### config.mk
export PLATFORM = asap7
export DESIGN_NAME = fetch_prefetch_unit
export DESIGN_NICKNAME = d
export VERILOG_FILES = /design/src/rtl/fetch_prefetch_unit.sv
export SDC_FILE = /design/constraint.sdc
export NUM_CORES = 1
export LEC_CHECK = 0
export ABC_AREA = 0
export BUFFER_PORTS_ARGS = -buffer_cell BUFx4_ASAP7_75t_R
export CAP_MARGIN = 20
export CORE_MARGIN = 1.2
export CORE_UTILIZATION = 30
export CORNER = WC
export CTS_CLUSTER_SIZE = 40
export DETAILED_ROUTE_END_ITERATION = 8
export SETUP_SLACK_MARGIN = 50.0
export SKIP_LAST_GASP = 1
export SLEW_MARGIN = 20
export SYNTH_ARGS = -nofsm -noshare
export SYNTH_HDL_FRONTEND = slang
export SYNTH_SLANG_ARGS = --single-unit
### constraint.sdc
# times in ps, capacitances in fF
create_clock -name clk -period 620 [get_ports clk]
set_clock_uncertainty 20 [all_clocks]
set_input_delay 124 -clock clk [delete_from_list [all_inputs] [get_ports clk]]
set_output_delay 124 -clock clk [all_outputs]
set_load 0.5 [all_outputs]
### src/rtl/fetch_prefetch_unit.sv
// Instruction fetch front-end: sequential PC generation, req/ack fetch from a
// variable-latency instruction memory, and a DEPTH-entry prefetch FIFO that
// presents {instr, pc} to the datapath under valid/ready.
// A taken branch/jump (redirect) flushes the FIFO; an unacked in-flight
// request is completed and its word thrown away (DISCARD state).
// Optional build macro FETCH_FLUSH_STATS_EN adds saturating flush/discard
// counters as extra output ports.
module fetch_prefetch_unit #(
    parameter int          DEPTH    = 4,
    parameter logic [31:0] RESET_PC = 32'h0000_0000
) (
    input  logic        clk,
    input  logic        rst,
    input  logic        redirect,
    input  logic [31:0] redirect_pc,
    output logic        mem_req,
    output logic [31:0] mem_addr,
    input  logic        mem_ack,
    input  logic [31:0] mem_rdata,
    output logic        instr_valid,
    output logic [31:0] instr,
    output logic [31:0] instr_pc,
    input  logic        instr_ready
`ifdef FETCH_FLUSH_STATS_EN
    ,
    output logic [15:0] flush_count,
    output logic [15:0] discard_count
`endif
);

    localparam int PTR_W = (DEPTH > 1) ? $clog2(DEPTH) : 1;
    localparam int CNT_W = PTR_W + 1;

    typedef enum logic {
        S_FETCH   = 1'b0,
        S_DISCARD = 1'b1
    } state_t;

    state_t             state_q, state_d;
    logic [31:0]        fetch_pc_q, fetch_pc_d;
    logic               mem_req_q, mem_req_d;
    logic [31:0]        mem_addr_q, mem_addr_d;
    logic [PTR_W-1:0]   rd_ptr_q, rd_ptr_d;
    logic [PTR_W-1:0]   wr_ptr_q, wr_ptr_d;
    logic [CNT_W-1:0]   count_q, count_d;

    logic [31:0]        fifo_instr_q [DEPTH];
    logic [31:0]        fifo_pc_q    [DEPTH];

    logic               ack;
    logic               pop;
    logic               push;
    logic [31:0]        redirect_pc_al;
    logic               unused_redirect_lsbs;

    // Low address bits of the redirect target are architecturally ignored.
    assign unused_redirect_lsbs = ^redirect_pc[1:0];
    assign redirect_pc_al       = {redirect_pc[31:2], 2'b00};

    assign ack         = mem_req_q & mem_ack;
    assign instr_valid = (count_q != '0);
    assign pop         = instr_valid & instr_ready;

    assign mem_req     = mem_req_q;
    assign mem_addr    = mem_addr_q;
    assign instr       = instr_valid ? fifo_instr_q[rd_ptr_q] : 32'h0;
    assign instr_pc    = instr_valid ? fifo_pc_q[rd_ptr_q]    : 32'h0;

    // Next-state logic: FSM, request issue with slot reservation, FIFO pointers.
    always_comb begin
        state_d    = state_q;
        fetch_pc_d = fetch_pc_q;
        mem_req_d  = mem_req_q;
        mem_addr_d = mem_addr_q;
        rd_ptr_d   = rd_ptr_q;
        wr_ptr_d   = wr_ptr_q;
        count_d    = count_q;
        push       = 1'b0;

        case (state_q)
            S_FETCH: begin
                if (redirect) begin
                    // Flush everything; any word acked on this edge is dropped.
                    rd_ptr_d   = '0;
                    wr_ptr_d   = '0;
                    count_d    = '0;
                    fetch_pc_d = redirect_pc_al;
                    if (mem_req_q && !mem_ack) begin
                        // Keep the old handshake alive and throw its data away later.
                        state_d = S_DISCARD;
                    end else begin
                        mem_req_d  = 1'b1;
                        mem_addr_d = redirect_pc_al;
                    end
                end else begin
                    push = ack;
                    if (push) begin
                        wr_ptr_d   = wr_ptr_q + PTR_W'(1);
                        fetch_pc_d = mem_addr_q + 32'd4;
                    end
                    if (pop) begin
                        rd_ptr_d = rd_ptr_q + PTR_W'(1);
                    end
                    count_d = count_q + CNT_W'(push) - CNT_W'(pop);
                    if (mem_req_q && !mem_ack) begin
                        // Request stays stable until accepted.
                        mem_req_d  = 1'b1;
                        mem_addr_d = mem_addr_q;
                    end else begin
                        // A new request reserves one slot, so it needs room for it.
                        mem_req_d  = (count_d < CNT_W'(DEPTH));
                        mem_addr_d = fetch_pc_d;
                    end
                end
            end
            S_DISCARD: begin
                if (redirect) begin
                    fetch_pc_d = redirect_pc_al;
                end
                if (ack) begin
                    // Stale word dropped; one idle cycle before fetching the new PC.
                    state_d    = S_FETCH;
                    mem_req_d  = 1'b0;
                    mem_addr_d = fetch_pc_d;
                end
            end
            default: begin
                state_d = S_FETCH;
            end
        endcase
    end

    // Control and address state registers.
    always_ff @(posedge clk or posedge rst) begin
        if (rst) begin
            state_q    <= S_FETCH;
            fetch_pc_q <= RESET_PC;
            mem_req_q  <= 1'b0;
            mem_addr_q <= RESET_PC;
            rd_ptr_q   <= '0;
            wr_ptr_q   <= '0;
            count_q    <= '0;
        end else begin
            state_q    <= state_d;
            fetch_pc_q <= fetch_pc_d;
            mem_req_q  <= mem_req_d;
            mem_addr_q <= mem_addr_d;
            rd_ptr_q   <= rd_ptr_d;
            wr_ptr_q   <= wr_ptr_d;
            count_q    <= count_d;
        end
    end

    // FIFO storage: validity is tracked by count_q, so entries need no reset.
    always_ff @(posedge clk) begin
        if (push) begin
            fifo_instr_q[wr_ptr_q] <= mem_rdata;
            fifo_pc_q[wr_ptr_q]    <= mem_addr_q;
        end
    end

`ifdef FETCH_FLUSH_STATS_EN
    logic        drop;
    logic [15:0] flush_count_q, flush_count_d;
    logic [15:0] discard_count_q, discard_count_d;

    assign flush_count   = flush_count_q;
    assign discard_count = discard_count_q;

    // Saturating event counters for redirects and dropped acked words.
    always_comb begin
        drop            = ack & (redirect | (state_q == S_DISCARD));
        flush_count_d   = flush_count_q;
        discard_count_d = discard_count_q;
        if (redirect && (flush_count_q != 16'hFFFF)) begin
            flush_count_d = flush_count_q + 16'd1;
        end
        if (drop && (discard_count_q != 16'hFFFF)) begin
            discard_count_d = discard_count_q + 16'd1;
        end
    end

    // Statistics counter registers.
    always_ff @(posedge clk or posedge rst) begin
        if (rst) begin
            flush_count_q   <= 16'h0;
            discard_count_q <= 16'h0;
        end else begin
            flush_count_q   <= flush_count_d;
            discard_count_q <= discard_count_d;
        end
    end
`endif

endmodule

==> results of run 1 <==
power breakdown:
group | leakage (uW) | internal, uW | switching [uW]
clock network | 0.183 | 220 | 181
registers | 0.930 | 867 | 150
logic | 2.28 | 875 | 588
layout make-up:
cell class                      instances  area (um^2)  area share [%]
Timing Repair Buffer                  267         33.5            12.0
Sequential cell                       329          102            36.7
Tie cell                               73         3.19            1.15
Multi-Input combinational cell       1101          114            41.1
Tap cell                              256         7.46            2.68
Inverter                              198         8.73            3.13
Clock inverter                          5        0.714           0.256
Timing Repair inverter                  1       0.0729          0.0262
Clock buffer                           33         8.22            2.95
worst paths after layout:
check | from | to | slack [ps] | depth (start not counted)
worst min-delay path | mem_rdata[6] | fifo_instr_q[0][6] | 16 | 2
max in group asynchronous | rst | fetch_pc_q[26] | 403 | 3
min in group asynchronous | rst | fetch_pc_q[0] | 35 | 2
worst max register to register | count_q[1] | count_q[2] | 68 | 9
worst min register to register | fifo_instr_q[3][27] | fifo_instr_q[3][27] | 76 | 2
worst max-delay path | rd_ptr_q[1] | instr_pc[21] | -11 | 7
routing by layer:
layer | track usage [%] | up-vias
M7 | 0 | -
M6 | 0 | 0
M4 | 2.01 | 138
M5 | 1.60 | 2
M2 | 17.9 | 9349
M1 | - | 6227
M3 | 14.9 | 835
sequential cells by signal, indices dropped and copies added (netlist names), 2 cells and up:
name,cells
fifo_instr_q,128
fifo_pc_q,128
fetch_pc_q,32
mem_addr,32
count_q,3
rd_ptr_q,2
wr_ptr_q,2
logic make-up after synthesis:
kind of cell    count (synthesis)  share of synthesized area (%)
other cells                     1                         0.0187
fa+ha+maj                       1                         0.0874
simple gates                  520                           20.0
buf+inv                       352                           8.69
xor+xnor                       14                          0.968
flops                         329                           43.8
compound gates                566                           26.5
Yosys cell counts (all sizes together):
cell type	instances
AND2	77
AND3	16
AND4	6
AO21	151
AO22	5
AO221	7
AO222	8
AO31	3
AO32	1
AOI21	2
AOI211	2
AOI22	8
BUF	154
DFFASRHQN	73
DFFHQN	256
FA	1
INV	198
NAND2	276
NAND3	3
NOR2	74
NOR3	4
OA21	210
OA211	136
OA22	2
OA31	16
OA33	2
OAI21	12
OAI22	1
OR2	26
OR3	23
OR4	10
OR5	5
TIEHI	1
XNOR2	12
XOR2	2
worst max-delay path: stages (launching register included):
cell and delay, ps:
DFFASRHQNx1_ASAP7_75t_R 87, BUFx6f_ASAP7_75t_R 41, BUFx12f_ASAP7_75t_R 34, BUFx6f_ASAP7_75t_R 36
NAND2x1_ASAP7_75t_R 14, OA211x2_ASAP7_75t_R 54, OA21x2_ASAP7_75t_R 38, BUFx4_ASAP7_75t_R 39
what timing repair did:
action	in CTS	in global routing
resized for setup	212	46
endpoints found under the setup margin	65	66
cloned	21	2
setup buffers	12	1
hold buffers	1	0
endpoints found under the hold margin	1	0
pin swaps	63	107
stage by stage:
stage               instances  hold WS (ps)
floorplan                1855          74.2
global placement         2188          76.0
detailed placement       2188          76.1
CTS                      2260          6.56
global route             2263          6.55
finish                   2263          16.4
==> results.txt, run 1 <==
* Outcome: finished with violations
- The checks that failed: negative setup slack.
- The final max-slew violation count came to 0.
* M3 WL: 2780 um
- The final hold violation count came to 0.
* Layout cell share with drive strength beyond 1: 43.1%
- Largest area contributor in the synthesized netlist: DFFHQNx1_ASAP7_75t_R
- Dividing the synthesized area by the synthesized cell count gives roughly 0.13 um^2.
- The number of global-route vias before repair came to between 15000 and 20000.
- Total gr overflow: 0
- I/O pin cnt: around 170
- Clock Sink Count: 329
- Cell types occupying the most area after synthesis: DFFHQNx1_ASAP7_75t_R (32%), DFFASRHQNx1_ASAP7_75t_R (12%), NAND2x1_ASAP7_75t_R (10%), OA21x2_ASAP7_75t_R (9.2%), OA211x2_ASAP7_75t_R (6.8%)
- Area share of the largest cell type after synthesis: a little under a third
- Critical path start-end classification: flop to output port
- Total wirelength of the detailed-routed design: 5890 um
* Count of nets after finishing: 2062
* Final antenna diode count: 0
- Worst-path maximum fanout: 8
- After detailed routing, the number of vias per cell comes to 7.31.
- In the final routing, the length of wire on M2 measures ~2400 um.
- The first global-routing pass estimated between 8000 and 9000 um of wire.
- Pin slew with the least headroom to its limit: 207 ps
- Final worst-path cycle share: 102%
- Crit path launch type: flop
- Cell area after synthesis: 234 um^2
* H-tree depth: 1
- VDD sags by at most roughly 0.0025 V.
* Number of filler cells placed in the layout: between 3000 and 4000
- Number of standard cells after synthesis: between 1500 and 2000
* Hpwl dp: around 3700 um
- Peak Freq: around 1.6 GHz
* Maximum buffer depth of the clock tree: 3
- Endpoint class of the critical path: output port
- The region available for standard cell placement spans between 700 and 800 um^2.
- After routing the design area is ~280 um^2.
- Fraction of the yosys area taken by sequential cells: between 40% and 50%
* PnR Total Power: 2880 uW
- Setup WS pre-CTS: 53.0 ps
* Required time reported for the critical path endpoint: roughly 480 ps
* Remaining max-slew budget at the tightest pin: between 30% and 40%
* Clk pin slew, worst setup/hold paths: 25 ps
- The initial utilization of the core area, before any placement, comes to a little under a third.
- Dividing total power by cell area gives a power density of between 10000 and 15000 nW/um^2.
- Kind of path behind the tightest hold check: primary input to flop
- In this run the clock root is driven by a BUFx8_ASAP7_75t_R.
* Cell leakage power: ~3.4 uW
- After the first detailed-routing iteration, the DRC count stood at 345.
- Setup repair after global routing could not meet its margin everywhere.
- Final worst slack: -11.2 ps
- Buffers inserted during clock tree synthesis total 21.
* Critical Path AT: 487 ps
- Max-cap violations: 0
- Yosys synthesis warning count: 1
- In this run the cell area measured after placement is between 200 and 300 um^2.
* Setup violators final: 34
- The floorplan step defined a die boundary enclosing around 920 um^2.
- The routed design uses around 500 um of M4 wire.
- Distinct cell type count after synthesis: 45
* Synth Register Bits: roughly 330
- TritonCTS clock tree: built
- Measured along the x axis, the die boundary spans about 30 um.
- Final Core Density: a little over a third
* Total number of placement rows: approximately 100
- Total via count after detailed routing: between 15000 and 20000
- Leaving out fill and tap cells, the most frequent cell in the layout is DFFHQNx1_ASAP7_75t_R.
- The clock reaches the later pin of the worst-skew pair after approximately 130 ps.
* Minimum clock period: around 630 ps
* Layout overhead on the synthesized area: 19.3%
* Routed length per instance: between 2 and 3 um
- Antenna viol nets, final: 0
* GRT Util Overall: approximately 7.5%
- The library cells used most frequently in the layout, excluding fill and tap cells, are DFFHQNx1_ASAP7_75t_R (256), NAND2x1_ASAP7_75t_R (218), OA21x2_ASAP7_75t_R (210), INVx1_ASAP7_75t_R (196), AO21x1_ASAP7_75t_R (149).
* Routability congestion estimate from global placement: between 0.5 and 0.6
* Vert. Die Dim: between 30 and 40 um
- Maximum number of pins on one net before global-route repair: 50
- Port buffering added roughly 160 buffers.
- Sum of negative setup slack: -215 ps
- For this run, design rule violations remaining after detail routing come to 0.
- First-pass DRT Iterations: 4
Power figures use the tool's default switching activity.
==> run 2, diff against run 1 <==
==> constraint.sdc (replaced) <==
# times in ps, capacitances in fF
create_clock -name clk -period 620 [get_ports clk]
set_clock_uncertainty 20 [all_clocks]
set_input_delay 0 -clock clk [delete_from_list [all_inputs] [get_ports clk]]
set_output_delay 0 -clock clk [all_outputs]
set_load 0.5 [all_outputs]
==> run 2 against run 1 <==
  * The flow now finishes without violations
  * Hold slack got worse by 8.0 ps
  * Sequential power about the same
  * Clock power decreased by 2%
  * Sequential share of layout area decreased by 1.2 points
  * Combinational power decreased by 8%
  * Final area increased by 3.5%
  * Routed wire length decreased by 4.2%
  * Setup slack improved by 77 ps
  * Fmax increased by 14%
  * Final cell count increased by 13%
  * Critical path type unchanged
  * Largest power group unchanged
==> results.txt, run 2 (synthesis results as in run 1) <==
- Clock Sink Count: 329 (unchanged)
- The initial core utilization was 30.5% (unchanged).
- Full die area: 918 um^2 (unchanged)
- The number of global-route vias before repair came to 16700 (+9.7%).
- Hold Fails Final Rpt: 0 (unchanged)
* Vert. Die Dim: 30.3 um (unchanged)
- Final Core Density: 37.6% (+1.3 points)
- The run finished with clean final reports.
- The leakage component of the power came to 3.36 uW (-1.1%).
* R2r setup slk: 67 ps (about the same)
- The routed length per instance came to 2.21 um (-15%).
- Grt peak-use layer: M2
- Worst R2R End: mem_addr[30]
- The worst hold path terminates at mem_addr[22].
- TritonCTS built the clock tree.
- Endpoint class of the critical path: output port
* Final worst-path cycle share: 89.4% (-12 points)
- Final antenna diode count: 0 (unchanged)
* Via-to-Cell Ratio: 6.83 (-6.6%)
- The fraction of final layout cells with drive strength greater than 1 is 47.6% (+4.5 points).
- Instance count on the critical path: 6 (-1)
- The number of levels the H-tree was split into was 1 (unchanged).
- In this run the most critical hold path is launched from redirect_pc[22].
* Crit path max-delay family: buffers and inverters
- GRT Util Overall: 7.28% (-0.19 points)
* Final max-slew violation count: 0 (unchanged)
* Total wirelength of the detailed-routed design: 5640 um (-4.2%)
- Hpwl dp: 3590 um (-2.1%)
* Max-cap violations: 0 (unchanged)
- The number of nets in the finished design came to 2347 (+14%).
* Routability congestion estimate from global placement: 0.542 (+0.50%)
- In the layout the commonest cells are BUFx2_ASAP7_75t_R (365), NAND2x1_ASAP7_75t_R (276), DFFHQNx1_ASAP7_75t_R (256), OA21x2_ASAP7_75t_R (210), INVx1_ASAP7_75t_R (196).
- Maximum buffer depth of the clock tree: 3 (unchanged)
- Port Buf Inserts: 164 (unchanged)
- The number of iterations in the first detailed-routing pass was 4 (unchanged).
- The number of cells on the worst hold path was 6 (+4).
- Root Buffer: BUFx8_ASAP7_75t_R
* Setup violators final: 0 (-100%)
* Largest registers in the final layout: fifo_instr_q: 128 flops, fifo_pc_q: 128 flops
- Cell at the slowest stage of the critical path: DFFASRHQNx1_ASAP7_75t_R
- Areal power density over the cells: 9550 nW/um^2 (-7.7%)
* Total via count after detailed routing: 17400 (+5.2%)
* DRC viols: 0 (unchanged)
* Clk pin slew, worst setup/hold paths: 23 ps (-2 ps)
- The maximum single-stage delay on the critical path is 94 ps (+6 ps).
* R2r worst-path depth: 5 (-4)
- The worst hold-check slack was 8.45 ps (-8.00 ps).
- The number of DRC markers after the initial detailed-route iteration was 418 (+21%).
- STA classifies the critical path startpoint as a flop.
- Layout overhead on the synthesized area: 23.4%
- By startpoint and endpoint, the worst setup path is classified as flop to output port.
- Count of buffer and inverter cells on the critical path: 3 (-1)
* Kind of path behind the tightest hold check: primary input to flop
- Total number of placement rows: 102 (unchanged)
* RSZ-0062 raised after global routing: false
- Worst-path maximum fanout: 45 (+37)
- The post-layout total power was 2750 uW (-4.5%).
- Pin slew with the least headroom to its limit: 222 ps (+14.7 ps)
- Remaining max-slew budget at the tightest pin: 30.7% (-4.6 points)
- The placeable core region was 766 um^2 (unchanged).
- Antenna viol nets, final: 0 (unchanged)
- The signal on the critical path passes through BUFx6f -> BUFx16f -> NAND2x1 -> OA211x2 -> OA21x2 -> BUFx4.
- Fraction of M2 tracks used by global routing: 17.1% (-0.76 points)
- Total gr overflow: 0 (unchanged)
* Routing usage on M4: 1.90% (-0.11 points)
* I/O pin cnt: 167 (unchanged)
* Number of buffers inserted during clock tree synthesis: 21 (unchanged)
* Reg2reg start: mem_addr[13]
- Beginning of the critical path: rd_ptr_q[1]
* Most common cell after layout, fill and taps aside: BUFx2_ASAP7_75t_R
* Die Wd: 30.3 um (unchanged)
* Maximum number of pins on one net before global-route repair: 79 (+58%)
* Peak Freq: 1.81 GHz (+14%)
- Source-to-sink clock delay at the later pin of the worst-skew pair: 132 ps (about the same)
- Required time reported for the critical path endpoint: 600 ps (+124 ps)
- The global-route wire length before repair was 8790 um (+0.31%).
* Critical Path AT: 534 ps (+47 ps)
- The total negative slack for setup checks is 0 ps (+215 ps).
- M3 capacity usage during global routing: 15.1% (+0.24 points)
- Minimum clock period: 554 ps (-77.2 ps)
- Highest ir drop seen on vdd: 0.00288 V (+14%)
[run 2: cell types whose count changed in the layout (fill, tap and decap cells not counted), sizes merged]
| cell | before | now |
|---|---|---|
| BUF | 300 | 584 |
| INV | 203 | 204 |
[run 2: per-layer routing]
layer	routed length (um)	vias to the layer above
M4	443	104
M6	0	0
M7	0	-
M1	-	6798
M3	2730	791
M2	2350	9717
M5	119	2
[run 2: worst max-delay path by stage]
stage                         to  slack [ps]
finish              instr_pc[18]          66
global route         instr_pc[2]          50
CTS                    instr[27]          46
detailed placement  mem_addr[30]          71
global placement    mem_addr[30]          73
floorplan             count_q[2]          59
[run 2: repair_timing]
action                                  CTS  global route
endpoints found under the setup margin   43            44
setup buffers                             0             0
hold buffers                            326             0
gates resized for setup                   6             7
pin swaps                                 0             0
endpoints found under the hold margin   228             0
[run 2: layout make-up]
class,instances,area (um^2)
clock buffer,31,7.83
clock inverter,7,0.904
fill,3579,478
inverter,198,8.73
multi-input combinational,1101,111
sequential,329,102
tap,256,7.46
tie,73,3.19
timing repair buffer,553,46.9
[run 2: power by group]
part | internal, uW | switching [uW] | total, uW
Sequential | 867 | 137 | 1010
Combinational | 804 | 549 | 1350
Clock | 212 | 182 | 393
Total | 1880 | 868 | 2750
[run 2: through the flow]
| stage | cells | instance area [um^2] | setup WS, ps |
|---|---|---|---|
| after floorplan | 1855 | 237 | 58.7 |
| after global placement | 2181 | 255 | 73.3 |
| after detailed placement | 2181 | 255 | 70.6 |
| after CTS | 2545 | 287 | 46.5 |
| after global routing | 2548 | 288 | 49.6 |
| final | 2548 | 288 | 66.0 |
[run 2: tightest hold or removal path: cells and delay by family]
family,cells,cell delay (ps)
AND/OR/NAND/NOR,1,29
AO/OA/AOI/OAI,2,64
buffers and inverters,3,89
==> run 3, diff against run 2 <==
- RECOVER_POWER: unset -> 50
- TNS_END_PERCENT: unset -> 30
==> run 3 against run 2 <==
  * Fmax fell by 1.7%
  * Routed wire length is essentially flat
  * Via count up 0.13%
  * Clock power about the same
  * Sequential share of layout area about the same
  * Combinational power barely moved
  * Largest power group unchanged
==> results.txt, run 3 (synthesis results as in run 1) <==
- The run finished with clean final reports.
- DRC viols: 0 (unchanged)
* Setup Buffers After CTS: 0 (unchanged)
- Number of filler cells placed in the layout: 3583 (+0.11%)
- The number of rows in the core area is 102 (unchanged).
- Largest registers in the final layout: fifo_instr_q: 128 flops, fifo_pc_q: 128 flops
* Via-to-Cell Ratio: 6.84 (+0.13%)
- Final worst-path cycle share: 90.9% (+1.5 points)
- Hold Fails Final Rpt: 0 (unchanged)
* Critical Path AT: 662 ps (+128 ps)
- Relative to the synthesized area, the layout overhead comes to 23.3%.
* Routed length per instance: 2.21 um (about the same)
- The clock latency reported for the late side of the worst-skew pair is 132 ps (about the same).
- Routability congestion estimate from global placement: 0.542 (unchanged)
- In the layout the commonest cells are BUFx2_ASAP7_75t_R (372), NAND2x1_ASAP7_75t_R (276), DFFHQNx1_ASAP7_75t_R (256), OA21x2_ASAP7_75t_R (210), INVx1_ASAP7_75t_R (197).
* Largest stage delay on the critical path: 114 ps (+20 ps)
- Final worst slack: 56.4 ps (-9.59 ps)
- Critical path start-end classification: flop to flop
- Max-cap violations: 0 (unchanged)
- The peak clock frequency supported by timing came to 1.77 GHz (-1.7%).
- STA classifies the critical path startpoint as a flop.
* Sum of negative setup slack: 0 ps (unchanged)
- The number of levels the H-tree was split into is 1 (unchanged).
* Count of nets after finishing: 2347 (unchanged)
* Placed insts: 2181 (unchanged)
- The reg-to-reg setup timing slack is 56 ps (-11 ps).
- The die area is 918 um^2 (unchanged).
- Remaining max-slew budget at the tightest pin: 1.75% (-29 points)
* TritonCTS clock tree: built
- Die Wd: 30.3 um (unchanged)
- The number of buffers created by CTS is 21 (unchanged).
* Kind of path behind the tightest hold check: primary input to flop
- RSZ-0062 raised after global routing: true
- Cell at the slowest stage of the critical path: BUFx2_ASAP7_75t_R
- Beginning of the critical path: mem_req
* Cell leakage power: 3.34 uW (-0.42%)
- The number of iterations in the first detailed-routing pass is 4 (unchanged).
- Iteration-0 DRC Markers: 400 (-4.3%)
- Port Buf Inserts: 164 (unchanged)
* Most common cell after layout, fill and taps aside: BUFx2_ASAP7_75t_R
* Final antenna diode count: 0 (unchanged)
- The fraction of power consumed by sequential logic was 36.5% (about the same).
* Vert. Die Dim: 30.3 um (unchanged)
- Combinational cell fraction of total power: 49.2% (about the same)
- The sink count of the clock tree came to 329 (unchanged).
- Total wirelength of the detailed-routed design: 5640 um (about the same)
- The worst register-to-register path begins at mem_req.
* Global-route wire length before repair: 8790 um (unchanged)
* Clk pwr share: 14.3% (about the same)
- The switching share of power is 31.5% (about the same).
- Final max-slew violation count: 0 (unchanged)
- Setup WS pre-CTS: 70.6 ps (unchanged)
* Minimum clock period: 564 ps (+9.59 ps)
- The initial core utilization is 30.5% (unchanged).
- The maximum number of buffers from clock root to sink came to 3 (unchanged).
* Total via count after detailed routing: 17400 (+0.13%)
- Walking the worst path, the cells encountered are INVx1 -> AND4x1 -> AND3x1 -> BUFx2 -> NOR2x1 -> AO21x1 -> BUFx2.
- Root Buffer: BUFx8_ASAP7_75t_R
- Endpoint class of the critical path: flop
* Int Pwr: 1880 uW (about the same)
* Antenna viol nets, final: 0 (unchanged)
* Worst-path maximum fanout: 20 (-56%)
- The total net switching power is 866 uW (-0.16%).
* Startpoint of the lowest-slack hold path: mem_rdata[12]
* Maximum number of pins on one net before global-route repair: 79 (unchanged)
- Areal power density over the cells: 9560 nW/um^2 (about the same)
* Crit path top cell by count: BUFx2_ASAP7_75t_R
- The number of global-route vias before repair was 16700 (unchanged).
- The total congestion overflow after global routing came to 0 (unchanged).
- The placeable core region came to 766 um^2 (unchanged).
* Hpwl dp: 3590 um (unchanged)
* Highest ir drop seen on vdd: 0.00286 V (-0.57%)
- The clock slew at the register clock pins of the worst setup and hold paths is 24 ps (about the same).
- The fraction of final layout cells with drive strength greater than 1 is 47.6% (-0.087 points).
- The number of I/O pins was 167 (unchanged).
- The required arrival time at the worst endpoint is 718 ps (+118 ps).
- The slew of the pin with the lowest slew margin came to 314 ps (+92.6 ps).
- The final-report setup violation count is 0 (unchanged).
- The filler-free cell count of the finished design was 2548 (unchanged).
- The global routing usage summed across all routing layers was 7.28% (unchanged).
[run 3: cell count changes in the layout (fill, tap and decap cells not counted)]
cell                before  now
BUFx2_ASAP7_75t_R      365  372
NOR3x1_ASAP7_75t_R       3    4
NOR3x2_ASAP7_75t_R       1    0
BUFx3_ASAP7_75t_R        8    3
INVx3_ASAP7_75t_R        3    2
INVx1_ASAP7_75t_R      196  197
BUFx6f_ASAP7_75t_R      11    9
[run 3: critical path, delay by kind of cell (launching register included)]
family	cells	cell delay (ps)
AOI/OAI and AO/OA	1	38
and+or+nand+nor	3	205
DFF	1	94
buffers and inverters	3	183
[run 3: power groups by stage]
stage	combinational, uW	clock [uW]	sequential [uW]
floorplan	965	0	1000
global placement	1280	0	1020
detailed placement	1290	0	1020
CTS	1360	401	1010
global route	1430	415	1020
finish	1350	393	1010
[run 3: per-layer routing]
| metal | track usage, % | wire, um | vias up |
|---|---|---|---|
| M1 | - | - | 6798 |
| M2 | 17.1 | 2340 | 9734 |
| M3 | 15.1 | 2730 | 797 |
| M4 | 1.90 | 448 | 104 |
| M5 | 1.09 | 120 | 2 |
| M6 | 0 | 0 | 0 |
| M7 | 0 | 0 | - |
[run 3: path summary, 6_finish.rpt]
path | cells past startpoint | endpoint
setup / recovery | 7 | fifo_instr_q[0][30]
hold / removal | 6 | fifo_instr_q[1][12]
setup reg to reg | 7 | fifo_instr_q[0][30]
hold reg to reg | 2 | fifo_instr_q[2][1]
max in group asynchronous | 6 | mem_addr[5]
min in group asynchronous | 6 | rd_ptr_q[0]
[run 3: cell type report]
type / count / area (um^2) / area share [%]
clock buffer: 31 / 7.83 / 2.72
inverter: 198 / 8.70 / 3.02
timing repair buffer: 553 / 46.7 / 16.2
tap: 256 / 7.46 / 2.59
clock inverter: 7 / 0.904 / 0.314
tie: 73 / 3.19 / 1.11
sequential: 329 / 102 / 35.5
multi-input combinational: 1101 / 111 / 38.5
[run 3: stage by stage]
step	total power, uW	hold slack (ps)	util, %	instance area [um^2]
2_1_floorplan	1970	-27.5	-	237
3_3_place_gp	2300	11.4	33.3	255
3_5_place_dp	2310	11.7	33.3	255
4_1_cts	2770	0.903	37.5	287
5_1_grt	2870	1.27	37.6	288
6_report	2750	8.64	37.6	288
[run 3: timing repair]
item                                    4_1_cts  5_1_grt
endpoints found under the setup margin       43       44
hold buffers                                326        0
hold endpoints to repair                    228        0
resized for setup                             6        6
